### config.mk
export PLATFORM = asap7
export DESIGN_NAME = primitive_batch_sequencer
export DESIGN_NICKNAME = d
export VERILOG_FILES = /design/src/rtl/primitive_batch_sequencer.sv
export SDC_FILE = /design/constraint.sdc
export NUM_CORES = 1
export LEC_CHECK = 0
export BUFFER_PORTS_ARGS = -buffer_cell BUFx2_ASAP7_75t_R
export CAP_MARGIN = 0
export CORE_AREA = 1 1 36.7 36.9
export CORNER = BC
export DETAILED_ROUTE_END_ITERATION = 10
export DIE_AREA = 0 0 37.7 37.9
export GPL_TIMING_DRIVEN = 0
export HOLD_SLACK_MARGIN = 6.0
export SLEW_MARGIN = 25
export SYNTH_ARGS = -nofsm -noshare
export SYNTH_HDL_FRONTEND = slang
export SYNTH_SLANG_ARGS = --single-unit
### constraint.sdc
# times in ps, capacitances in fF
create_clock -name clk -period 896 [get_ports clk]
set_input_delay 179.2 -clock clk [delete_from_list [all_inputs] [get_ports clk]]
set_output_delay 179.2 -clock clk [all_outputs]
set_load 10 [all_outputs]
### src/rtl/primitive_batch_sequencer.sv
// Walks a leaf primitive range in batches of UNITS: drives the query index and bound to the
// primitive unit, captures its records after LATENCY cycles and offers them downstream.
module primitive_batch_sequencer #(
  parameter int unsigned IDX_W   = 16,
  parameter int unsigned UNITS   = 2,
  parameter int unsigned PRIM_W  = 256,
  parameter int unsigned LATENCY = 1
) (
  input  logic                      clk,
  input  logic                      reset,
  input  logic                      req_valid,
  output logic                      req_ready,
  input  logic [IDX_W-1:0]          req_start,
  input  logic [IDX_W-1:0]          req_count,
  input  logic                      flush,
  output logic [IDX_W-1:0]          prim_index,
  output logic [IDX_W-1:0]          prim_bound,
  input  logic [UNITS*PRIM_W-1:0]   prim_data,
  output logic                      bat_valid,
  input  logic                      bat_ready,
  output logic [UNITS*PRIM_W-1:0]   bat_data,
  output logic [UNITS-1:0]          bat_mask,
  output logic                      bat_last,
  output logic                      done
);

  localparam int unsigned CNT_W = $clog2(LATENCY + 1);
  localparam logic [IDX_W:0] SAT_END = {2'b01, {(IDX_W-1){1'b0}}};

  typedef enum logic [1:0] {IDLE, WAIT, HOLD} state_t;

  state_t           state, state_next;
  logic [CNT_W-1:0] cnt;
  logic             done_q;
  logic             accept, empty, xfer, wait_end;
  logic [IDX_W:0]   sum;
  logic [IDX_W-1:0] bound_in;
  logic [UNITS-1:0] mask_c;
  logic             last_c;

  always_comb begin
    accept   = (state == IDLE) && req_valid && !flush;
    empty    = (req_count == '0) || req_start[IDX_W-1];
    xfer     = (state == HOLD) && bat_ready && !flush;
    wait_end = (state == WAIT) && (cnt == CNT_W'(1));
    sum      = {1'b0, req_start} + {1'b0, req_count};
    bound_in = (sum >= SAT_END) ? SAT_END[IDX_W-1:0] : sum[IDX_W-1:0];
  end

  // Lane qualification is evaluated one bit wider so index+lane never wraps near the saturated end.
  always_comb begin
    mask_c = '0;
    for (int unsigned i = 0; i < UNITS; i++)
      mask_c[i] = ({1'b0, prim_index} + (IDX_W+1)'(i)) < {1'b0, prim_bound};
    last_c = ({1'b0, prim_index} + (IDX_W+1)'(UNITS)) >= {1'b0, prim_bound};
  end

  always_ff @(posedge clk) begin
    if (reset) state <= IDLE;
    else       state <= state_next;
  end

  always_comb begin
    state_next = state;
    case (state)
      IDLE:    if (accept && !empty) state_next = WAIT;
      WAIT: begin
        if (flush)         state_next = IDLE;
        else if (wait_end) state_next = HOLD;
      end
      HOLD: begin
        if (flush)          state_next = IDLE;
        else if (bat_ready) state_next = bat_last ? IDLE : WAIT;
      end
      default: state_next = IDLE;
    endcase
  end

  always_ff @(posedge clk) begin
    if (reset) begin
      prim_index <= '0;
      prim_bound <= '0;
      cnt        <= '0;
      bat_data   <= '0;
      bat_mask   <= '0;
      bat_last   <= 1'b0;
      done_q     <= 1'b0;
    end else begin
      done_q <= (accept && empty) || (flush && (state != IDLE));
      case (state)
        IDLE: if (accept && !empty) begin
          prim_index <= req_start;
          prim_bound <= bound_in;
          cnt        <= CNT_W'(LATENCY);
        end
        WAIT: if (!flush) begin
          cnt <= cnt - CNT_W'(1);
          if (wait_end) begin
            bat_data <= prim_data;
            bat_mask <= mask_c;
            bat_last <= last_c;
          end
        end
        HOLD: if (xfer && !bat_last) begin
          prim_index <= prim_index + IDX_W'(UNITS);
          cnt        <= CNT_W'(LATENCY);
        end
        default: ;
      endcase
    end
  end

  // Retire-on-last is combinational so done coincides with the final transfer while req_ready is still low.
  always_comb begin
    req_ready = (state == IDLE);
    bat_valid = (state == HOLD);
    done      = done_q || (xfer && bat_last);
  end

endmodule

# Word level (Yosys, flattened, before mapping)
# Cells that the tools add are included.
# word_totals
elab_cells,66
in_bits,549
ff_bits,551
output_inout_bits,550
# op_classes
n_eq_ne,7
n_lt_le_gt_ge,4
n_bitwise,1
reduce_logical,26
n_mux,15
add_sub_neg,5
# ops
op,n
two-way mux 16 bit,3
one-hot mux 16 bit (2 select lines),1
"adder 16 x 1 -> 17 bit, second input constant",1
adder 16 x 16 -> 17 bit,1
"adder 16 x 2 -> 17 bit, second input constant",1
>= comparator 17 x 16 -> 1 bit,1
">= comparator 17 x 16 -> 1 bit, second input constant",1
< comparator 17 x 16 -> 1 bit,1
"adder 16 x 2 -> 16 bit, second input constant",1
logical NOT 16 bit,1
< comparator 16 bit,1
logical AND 1 bit,10
two-way mux 2 bit,5
AND reduction 3 bit,3
one-hot mux 2 bit (3 select lines),1
two-way mux 1 bit,4
"!= test 2 x 1 -> 1 bit, second input constant",2
AND reduction 4 bit,1
nonzero test 2 bit,2
logical NOT 1 bit,3
logical OR 1 bit,3
"!= test 3 x 2 -> 1 bit, second input constant",1
"!= test 3 bit, second input constant",1
one-hot mux 1 bit (3 select lines),1
8 further kinds,8

# Logic depth before layout (Yosys ltp)
# Gate-level depths: netlist of the first run.
# depth
word_depth,6
depth_mapped,11
mapped_depth_nobuf,10

# Least setup slack after synthesis of the first run
# OpenSTA, ideal clock, no wires.
# synth_timing
path_kind,input -> output
start,in flush
end,out done
required_ps,716.8
path_slack_ps,467.8
arrival_ps,249.0
n_path_buf,0
path_stages,3
cell_sequence,INVx1 AND3x1 AO21x1
# synth_between
elab_chain_len,4
# synth_lines
item,line,rtl
"start, declared",15,"input logic flush,"
logical NOT 1 bit,n/a,
logical AND 1 bit,44,xfer = (state == HOLD) && bat_ready && !flush;
logical AND 1 bit,117,done = done_q || (xfer && bat_last);
logical OR 1 bit,117,
"end, declared",24,output logic done
# Every way passes these cells.

# Worst setup path in the final report of the first run
# layout_timing
start,reg state[1]
end,out done
# layout_between
elab_chain_len,5
# layout_lines
item,line,rtl
"start, declared",32,"state_t state, state_next;"
"start signal, assigned",60,else state <= state_next;
== test 2 bit,44,
logical AND 1 bit (2 in a row),44,
logical AND 1 bit,117,
logical OR 1 bit,117,
# Every way passes these cells.

==> summary.md, run 1 <==
| Metric | Value |
|---|---|
| Result of the run | `finished clean` |
| TritonCTS clock tree | `done` |
| Worst hold stages | `2` |
| Setup TNS | `0 ps` |
| Wirelength per Cell | `3.33 um` |
| RR Endpoint | `bat_mask[1]$_SDFFE_PP0P_` |
| DPL Wire Length | `11,800 um` |
| Antenna violation net count after detailed routing | `0` |
| Final setup violating endpoints | `0` |
| Post-CTS Setup Repair Bufs | `0` |
| Cell count of the worst reg-to-reg path | `9` |
| Most heavily used metal layer in global routing | `M2` |
| First DRT Iteration DRCs | `670` |
| Synthesized Nets | `3,336` |
| Die Area | `0.00143 mm^2` |
| Port Buf Inserts | `1,095` |
| Transition at the pin with the smallest max-transition slack | `64.6 ps` |
| GR M2 Demand/Resource | `23.5%` |
| Peak clock frequency supported by timing | `1.99 GHz` |
| Number of nets in the final layout | `4,463` |
| Number of buffers added by the clock tree synthesis step | `30` |
| Starting utilization of the core area | `28.0%` |
| Final clock period utilization by the worst path | `56.0%` |
| Total length of routed wires | `14,200 um` |
| Global-route M3 utilization | `20.0%` |
| Number of H-tree branching levels | `1` |
| Wl on M2 | `4930 um` |
| Post-detailed-route via-to-cell ratio | `7.21` |
| First-pass GRT wire length | `19,300 um` |
| HP Start | `bat_mask[0]$_SDFFE_PP0P_` |
| RSZ-0062 raised after global routing | `false` |
| Count of instances resized after the clock tree is built | `0` |
| Worst Hold Endpoint | `bat_mask[0]$_SDFFE_PP0P_` |
| Flop and latch count out of synthesis | `551` |
| Count of vias placed by the detailed router | `30.8k` |
| Clk Tree Root Cell | `BUFx8` |
| Die outline height | `37.9 um` |
| Instance area after placement | `445 um^2` |
| Number of global-route vias before repair | `27.0k` |
| Worst flop-to-flop path startpoint | `prim_index[5]$_SDFFE_PP0P_` |
| Post-route cell area | `459 um^2` |
| Largest net degree at the start of global routing | `25` |
| Top FF cell, synth | `DFFHQNx1` |
| RePlAce Congestion | `0.627` |
| CP Cell Sequence | `BUFx2 -> INVx1 -> NAND2x1 -> INVx1 -> BUFx2 -> AND3x1 -> AO21x1 -> BUFx2` |
| Type of the most critical hold path | `flip-flop to flip-flop` |
| Sequential cell area fraction in the yosys report | `45.2%` |
| Post-route clock skew | `9.74 ps` |
| Layout overhead on the synthesized area | `29.1%` |
| Type of element capturing the critical path | `output port` |
| Sum of M3 wire segment lengths after detailed routing | `5770 um` |
| Filler-free cell count of the finished design | `4,268` |
| Most common cell after layout, fill and taps aside | `BUFx2` |
| Cell Rows | `132` |
| Number of placed cells counting well taps | `4,212` |
| Max-slew violation count | `0` |
| Number of design rule violations left after detail routing | `0` |
| GR Util M4 | `6.79%` |
| Static leakage | `0.342 uW` |
| Clock insertion delay at the later pin of the skew report | `81 ps` |
| Longest Clk Path Bufs | `3` |
| Slowest CP cell | `DFFHQNx1` |
| Top Ports | `1,099` |
| Area inside the core boundary | `0.00127 mm^2` |
| Max Cap Viol | `0` |
| Synth Instances | `2,786` |
| Power density over cell area | `4380 mW/mm^2` |
| Width of the die | `37.7 um` |
| Post-Synthesis Mean Instance Area | `0.128 um^2` |
| M4 wirelength from detailed routing | `2080 um` |
| Combined area of all synthesized cells | `356 um^2` |
| Final worst path period need | `502 ps` |
| Crit Path Class | `flip-flop to output port` |
| Worst EP required | `717 ps` |
| Clock transition at the registers of the reported paths | `16 ps` |
| Global-route usage over all layers | `11.4%` |
| Number of library cell types mapped by synthesis | `41` |
| Fraction of final layout cells with drive strength greater than 1 | `65.6%` |
| Number of buffers added to fix hold violations after cts | `0` |
| Worst stage delay on the critical path | `37 ps` |
| Detailed-router iteration count before antenna repair | `5` |
| Count of inserted antenna diode cells | `0` |
| Headroom to the max-slew limit | `79.8%` |
| Crit path top cell by count | `BUFx2` |
| Final number of hold-violating endpoints | `0` |
| Number of warnings issued by yosys | `1` |
| FF-to-FF setup slack | `592 ps` |
| Highest fanout seen on the critical path | `10` |
| Worst IR Drop VDD | `1.94 mV` |
| Sink count of the clock tree | `551` |
| Critical path startpoint category | `flip-flop` |
| Most frequent cells in the layout | `1,307 x BUFx2, 569 x INVx1, 551 x DFFHQNx1` |
| Final worst hold slack | `44.7 ps` |
| Endpoint arrival time on the critical path | `323 ps` |
| Aggregate global routing overflow | `0` |
| Ys async rst share | `0%` |
power breakdown:
part           switching, uW  internal, uW
Sequential              6.19           953
Combinational            162           131
Clock                    363           396
cell families (layout without fill, tap and decap cells):
logic type / Yosys count / in the layout / synth area share, %
fa+ha+maj: 16 / 16 / 0.611
buf+inv: 781 / 1932 / 11.4
xor+xnor: 56 / 56 / 2.53
compound gates: 695 / 695 / 23.2
flops: 551 / 551 / 45.2
simple gates: 687 / 687 / 17.2
sequential cells by signal, indices dropped and copies added (netlist names):
signal and flops:
done_q 1, prim_index 16, bat_last 1, state 2, bat_data 512, bat_mask 2
cnt 1, prim_bound 16
critical path: cells and delay by family, from the launching register on:
kind | cells | cell delay [ps]
AO/OA/AOI/OAI | 1 | 19
AND/OR/NAND/NOR | 2 | 50
flip-flops | 1 | 37
buffers and inverters | 5 | 131
Yosys cell counts, types with 7 or more instances:
library cell / instances / area (um^2)
AOI21x1: 7 / 0.816
AO22x1: 11 / 1.44
MAJx2: 15 / 1.97
OA211x2: 537 / 62.6
OR4x1: 16 / 1.63
OA21x2: 22 / 2.25
AO221x1: 9 / 1.31
AO21x1: 46 / 4.02
OAI22x1: 14 / 2.04
BUFx2: 209 / 15.2
OR2x2: 533 / 46.6
XOR2x2: 19 / 3.05
OAI21x1: 9 / 1.05
AND3x1: 23 / 2.01
AO32x1: 8 / 0.933
INVx1: 569 / 24.9
AND4x1: 7 / 0.714
NAND2x1: 23 / 2.01
NOR2x1: 12 / 1.05
AND2x2: 37 / 3.24
OR3x1: 22 / 1.92
OR5x1: 7 / 0.816
XNOR2x2: 36 / 5.77
DFFHQNx1: 551 / 161
AOI211x1: 7 / 1.22
through the flow:
step | total power (uW) | utilization (%) | setup slack, ps
after floorplan | 1180 | - | 468
after global placement | 1280 | 35.0 | 430
after detailed placement | 1280 | 35.0 | 430
after CTS | 2020 | 36.1 | 392
after global routing | 2050 | 36.1 | 382
final | 2010 | 36.1 | 394
metal layers:
| layer | vias up | share of wire [%] |
|---|---|---|
| M1 | 11300 | - |
| M2 | 16200 | 35 |
| M3 | 2488 | 41 |
| M4 | 766 | 15 |
| M5 | 12 | 9.9 |
| M6 | 8 | 0.33 |
| M7 | - | 0 |
area by class of cell:
type,instances,area [um^2]
sequential,551,161
clock buffer,45,12.0
fill,6340,811
timing repair buffer,1095,79.8
clock inverter,11,1.97
inverter,569,24.9
multi-input combinational,1454,155
tap,331,9.65
buffer,212,15.5
worst max-delay path by stage:
stage | from | end | slack, ps | depth (start not counted)
2_1_floorplan | flush | done | 468 | 3
3_3_place_gp | flush | done | 430 | 5
3_5_place_dp | flush | done | 430 | 5
4_1_cts | state[1]$_SDFFE_PP0P_ | done | 392 | 8
5_1_grt | state[1]$_SDFFE_PP0P_ | done | 382 | 8
6_report | state[1]$_SDFFE_PP0P_ | done | 394 | 8
No activity file was read; power rests on OpenSTA's default activity.
==> run 2: changes to the inputs <==
CORE_AREA = 1 1 36.4 36.6   (was 1 1 36.7 36.9)
DIE_AREA = 0 0 37.4 37.6   (was 0 0 37.7 37.9)
clock period = 420 ps   (was 896 ps; I/O delays follow)
==> summary.md, run 2 (same netlist as run 1, synthesis figures left out) <==
| Metric | Value |
|---|---|
| Total length of routed wires | `14,200 um` |
| Final worst path period need | `394 ps` |
| RePlAce Congestion | `0.630` |
| Top Ports | `1,099` |
| Headroom to the max-slew limit | `79.6%` |
| Width of the die | `37.4 um` |
| RSZ-0062 raised after global routing | `false` |
| Sink count of the clock tree | `551` |
| Post-CTS Setup Repair Bufs | `0` |
| Final worst hold slack | `26.3 ps` |
| Worst Hold Endpoint | `bat_mask[1]$_SDFFE_PP0P_` |
| Antenna violation net count after detailed routing | `0` |
| Final number of hold-violating endpoints | `0` |
| Highest fanout seen on the critical path | `10` |
| Die outline height | `37.6 um` |
| Final clock period utilization by the worst path | `93.8%` |
| Crit Path Class | `flip-flop to output port` |
| Instance area after placement | `445 um^2` |
| Number of design rule violations left after detail routing | `0` |
| Detailed-router iteration count before antenna repair | `5` |
| Starting utilization of the core area | `28.4%` |
| Count of instances resized after the clock tree is built | `0` |
| TritonCTS clock tree | `done` |
| Number of global-route vias before repair | `26.8k` |
| Layout overhead on the synthesized area | `29.1%` |
| HP Start | `reset` |
| Most common cell after layout, fill and taps aside | `BUFx2` |
| Number of nets in the final layout | `4,464` |
| Worst flop-to-flop path startpoint | `prim_index[5]$_SDFFE_PP0P_` |
| Aggregate global routing overflow | `0` |
| Type of element capturing the critical path | `output port` |
| Area inside the core boundary | `0.00125 mm^2` |
| Number of buffers added by the clock tree synthesis step | `31` |
| Count of vias placed by the detailed router | `30.6k` |
| Worst stage delay on the critical path | `36 ps` |
| Cell Rows | `131` |
| Max-slew violation count | `0` |
| CP Cell Sequence | `BUFx2 -> INVx1 -> NAND2x1 -> INVx2 -> BUFx2 -> AND3x1 -> AO21x1 -> BUFx2` |
| Slowest CP cell | `DFFHQNx1` |
| Setup TNS | `0 ps` |
| RR Endpoint | `bat_mask[1]$_SDFFE_PP0P_` |
| Cell count of the worst reg-to-reg path | `9` |
| Max Cap Viol | `0` |
| Fraction of final layout cells with drive strength greater than 1 | `65.6%` |
| Power density over cell area | `9380 mW/mm^2` |
| Type of the most critical hold path | `primary input to flip-flop` |
| Most frequent cells in the layout | `1,307 x BUFx2, 568 x INVx1, 551 x DFFHQNx1` |
| Clk Tree Root Cell | `BUFx8` |
| Static leakage | `0.342 uW` |
| Worst hold stages | `2` |
| Post-route clock skew | `10.7 ps` |
| First DRT Iteration DRCs | `578` |
| Endpoint arrival time on the critical path | `310 ps` |
| Clock transition at the registers of the reported paths | `15 ps` |
| First-pass GRT wire length | `19,000 um` |
| Global-route usage over all layers | `11.5%` |
| Number of buffers and inverters on the critical path | `5` |
| Clock insertion delay at the later pin of the skew report | `85 ps` |
| Largest registers in the final layout | `bat_data x512, prim_bound x16, prim_index x16` |
| Peak clock frequency supported by timing | `2.54 GHz` |
| Final total power | `4310 uW` |
| Crit path top cell by count | `BUFx2` |
| Worst EP required | `336 ps` |
| Longest Clk Path Bufs | `3` |
| Filler cell count in the final layout | `6,309` |
| Worst IR Drop VDD | `4.01 mV` |
| Family with the most delay on the worst path | `buffers and inverters` |
| DPL Wire Length | `11,800 um` |
| Register ranked first by flip-flop count | `bat_data` |
| Number of H-tree branching levels | `1` |
| Critical path origin | `state[1]$_SDFFE_PP0P_` |
| Post-detailed-route via-to-cell ratio | `7.17` |
| Max reg flops | `512` |
| Wirelength per Cell | `3.34 um` |
| Critical path startpoint category | `flip-flop` |
| Die Area | `0.00141 mm^2` |
| Transition at the pin with the smallest max-transition slack | `65.2 ps` |
| Final setup violating endpoints | `0` |
| Result of the run | `finished clean` |
| Count of inserted antenna diode cells | `0` |
| Largest net degree at the start of global routing | `25` |
| FF-to-FF setup slack | `109 ps` |
| Port Buf Inserts | `1,095` |
| Number of buffers added to fix hold violations after cts | `0` |
| Post-route cell area | `459 um^2` |
-- run 2: cell types whose count changed in the layout (fill, tap and decap cells not counted) --
| cell | delta |
|---|---|
| BUFx12 | -3 |
| INVx3 | -3 |
| BUFx4f | +2 |
| BUFx16f | +1 |
| BUFx24 | +1 |
| CKINVDCx14 | +1 |
| CKINVDCx16 | +1 |
| CKINVDCx20 | -1 |
| CKINVDCx5p33 | +1 |
| CKINVDCx9p33 | -1 |
| INVx1 | -1 |
| INVx2 | +1 |
-- run 2: area by class of cell --
type                            count  area [um^2]  share of cell area (%)
Clock buffer                       46         12.3                    2.67
Buffer                            212         15.5                    3.37
Timing Repair Buffer             1095         79.8                    17.4
Multi-Input combinational cell   1454          155                    33.7
Inverter                          569         24.9                    5.42
Sequential cell                   551          161                    35.0
Tap cell                          328         9.56                    2.08
Clock inverter                      9         1.95                   0.425
-- run 2: how the worst max path moves through the flow --
stage,end,slack (ps),cells after the start
finish,done,26,8
global route,done,9,8
CTS,done,10,8
detailed placement,prim_bound[14]$_SDFFE_PP0P_,75,11
global placement,prim_bound[14]$_SDFFE_PP0P_,74,11
floorplan,prim_bound[15]$_SDFFE_PP0P_,97,10
-- run 2: metal layers --
metal,vias to the layer above,GRT usage (%),routed length [um]
M4,785,7.16,2190
M6,8,0.127,17
M5,8,6.59,1470
M1,11300,-,-
M3,2397,20.0,5660
M2,16100,23.5,4900
M7,-,0,3
-- run 2: power breakdown --
part	switching (uW)	leakage, uW	total, uW	internal [uW]
clock network	779	0.0132	1640	859
logic	345	0.238	624	278
registers	13.2	0.0908	2050	2030
total	1140	0.342	4310	3170
-- run 2: through the flow --
step | utilization [%] | setup slack (ps) | instances
finish | 36.7 | 26.0 | 4264
global route | 36.7 | 9.19 | 4264
CTS | 36.7 | 10.2 | 4264
detailed placement | 35.6 | 74.6 | 4209
global placement | 35.6 | 73.9 | 4209
floorplan | - | 96.8 | 2786
-- run 2: worst register-to-register path: cells and delay by family (launching register included) --
kind                      cells  stage delay (ps)
DFF                           1               51
buffers and inverters         1               19
AOI/OAI and AO/OA             3               56
and+or+nand+nor               4              142
xor gates and xnor gates      1               23
==> run 3: changes to the inputs <==
CORE_AREA = 2 2 35.4 35.6   (was 1 1 36.4 36.6)
==> summary.md, run 3 (same netlist as run 1, synthesis figures left out) <==
| Metric | Value |
|---|---|
| Final clock period utilization by the worst path | `94.7%` |
| Detailed-router iteration count before antenna repair | `4` |
| Layout overhead on the synthesized area | `29.2%` |
| Most common cell after layout, fill and taps aside | `BUFx2` |
| Highest fanout seen on the critical path | `10` |
| CP Cell Sequence | `BUFx2 -> INVx1 -> NAND2x1 -> INVx2 -> BUFx2 -> AND3x1 -> AO21x1 -> BUFx2` |
| TritonCTS clock tree | `done` |
| Transition at the pin with the smallest max-transition slack | `62.5 ps` |
| Count of vias placed by the detailed router | `31.0k` |
| Starting utilization of the core area | `32.1%` |
| Minimum setup slack after placement | `66.5 ps` |
| Internal power | `3220 uW` |
| Post-detailed-route via-to-cell ratio | `7.29` |
| Max Cap Viol | `0` |
| RSZ-0062 raised after global routing | `false` |
| Number of buffers added by the clock tree synthesis step | `31` |
| Clock insertion delay at the later pin of the skew report | `84 ps` |
| Final number of hold-violating endpoints | `0` |
| Number of H-tree branching levels | `1` |
| Crit Path Class | `flip-flop to output port` |
| Endpoint arrival time on the critical path | `314 ps` |
| Crit path top cell by count | `BUFx2` |
| Switching pwr | `1160 uW` |
| Register share of total power | `46.8%` |
| Max-slew violation count | `0` |
| Power density over cell area | `9520 mW/mm^2` |
| Worst IR Drop VDD | `4.72 mV` |
| Clock transition at the registers of the reported paths | `15 ps` |
| Result of the run | `finished clean` |
| Clk Tree Root Cell | `BUFx8` |
| Die outline height | `37.6 um` |
| Setup TNS | `0 ps` |
| Type of element capturing the critical path | `output port` |
| Longest Clk Path Bufs | `3` |
| Fraction of final layout cells with drive strength greater than 1 | `65.6%` |
| Largest registers in the final layout | `bat_data x512, prim_bound x16, prim_index x16` |
| Largest net degree at the start of global routing | `26` |
| Headroom to the max-slew limit | `80.5%` |
| Combinational group share of total power | `14.2%` |
| Final total power | `4380 uW` |
| Post-route clock skew | `8.97 ps` |
| Number of global-route vias before repair | `26.2k` |
| Worst stage delay on the critical path | `36 ps` |
| DPL Wire Length | `13,600 um` |
| Wirelength per Cell | `3.77 um` |
| Number of buffers added to fix hold violations after cts | `0` |
| Count of inserted antenna diode cells | `0` |
| Part of the total power dissipated in the clock network | `39.0%` |
| Top Ports | `1,099` |
| Register ranked first by flip-flop count | `bat_data` |
| Final worst hold slack | `23.2 ps` |
| Worst EP required | `336 ps` |
| Number of nets in the final layout | `4,464` |
| Most frequent cells in the layout | `1,304 x BUFx2, 568 x INVx1, 551 x DFFHQNx1` |
| Die Area | `0.00141 mm^2` |
| Sw Ratio | `26.5%` |
| Width of the die | `37.4 um` |
| Aggregate global routing overflow | `0` |
| Static leakage | `0.343 uW` |
| Final worst path period need | `398 ps` |
| Minimum setup slack in the final design | `22.4 ps` |
| Antenna violation net count after detailed routing | `0` |
| Type of the most critical hold path | `primary input to flip-flop` |
| RePlAce Congestion | `0.637` |
| Slowest CP cell | `DFFHQNx1` |
| Port Buf Inserts | `1,095` |
| Post-CTS Setup Repair Bufs | `0` |
| Final setup violating endpoints | `0` |
| Max reg flops | `512` |
| Critical path startpoint category | `flip-flop` |
| Count of instances resized after the clock tree is built | `0` |
| Number of design rule violations left after detail routing | `0` |
| First DRT Iteration DRCs | `681` |
| Global-route usage over all layers | `12.9%` |
| Peak clock frequency supported by timing | `2.51 GHz` |
| Area inside the core boundary | `0.00111 mm^2` |
| Sink count of the clock tree | `551` |
| Cell Rows | `123` |
| Total length of routed wires | `16,000 um` |
| First-pass GRT wire length | `20,800 um` |
## run 3: cell count changes in the layout (fill, tap and decap cells not counted), moves of 2 or more
cell          previous run  this run
BUFx2                 1307      1304
CKINVDCx5p33             2         0
INVx3                    2         8
BUFx12                   7         4
BUFx24                   1         4
## run 3: critical path, delay by kind of cell, from the launching register on
kind	cells	cell delay [ps]
buf+inv	5	119
compound gates	1	18
flops	1	36
simple gates	2	50
## run 3: area by class of cell
cell class	count	area (um^2)
Fill cell	5772	647
Clock buffer	43	12.7
Sequential cell	551	161
Tap cell	308	8.98
Timing Repair Buffer	1095	79.8
Inverter	569	24.9
Multi-Input combinational cell	1454	155
Clock inverter	15	2.39
Buffer	212	15.5
## run 3: stage by stage
| step | cells | instance area (um^2) | utilization [%] |
|---|---|---|---|
| detailed placement | 4189 | 445 | 40.2 |
| floorplan | 2786 | 356 | - |
| CTS | 4247 | 460 | 41.5 |
| finish | 4247 | 460 | 41.5 |
| global placement | 4189 | 445 | 40.2 |
| global route | 4247 | 460 | 41.5 |
## run 3: path summary, 6_finish.rpt
kind,end,start,cells after the start,slack [ps]
worst max-delay path,done,state[1]$_SDFFE_PP0P_,8,22
worst min-delay path,bat_mask[1]$_SDFFE_PP0P_,reset,2,23
worst max register to register,bat_mask[1]$_SDFFE_PP0P_,prim_index[5]$_SDFFE_PP0P_,9,115
worst min register to register,bat_mask[0]$_SDFFE_PP0P_,bat_mask[0]$_SDFFE_PP0P_,2,44
## run 3: power by group through the flow
stage	clock network [uW]	logic, uW	registers (uW)
6_report	1710	624	2050
5_1_grt	1780	644	2050
4_1_cts	1720	624	2050
3_5_place_dp	0	622	2120
3_3_place_gp	0	622	2120
2_1_floorplan	0	408	2120
## run 3: per-layer routing
metal | global-route usage [%] | wire length [um] | vias up | share of wire (%)
M4 | 9.78 | 2750 | 784 | 17
M2 | 24.3 | 5120 | 16400 | 32
M1 | - | - | 11300 | -
M3 | 22.0 | 6240 | 2455 | 39
M6 | 0 | 0 | 0 | 0
M7 | 0 | 0 | - | 0
M5 | 8.41 | 1920 | 12 | 12
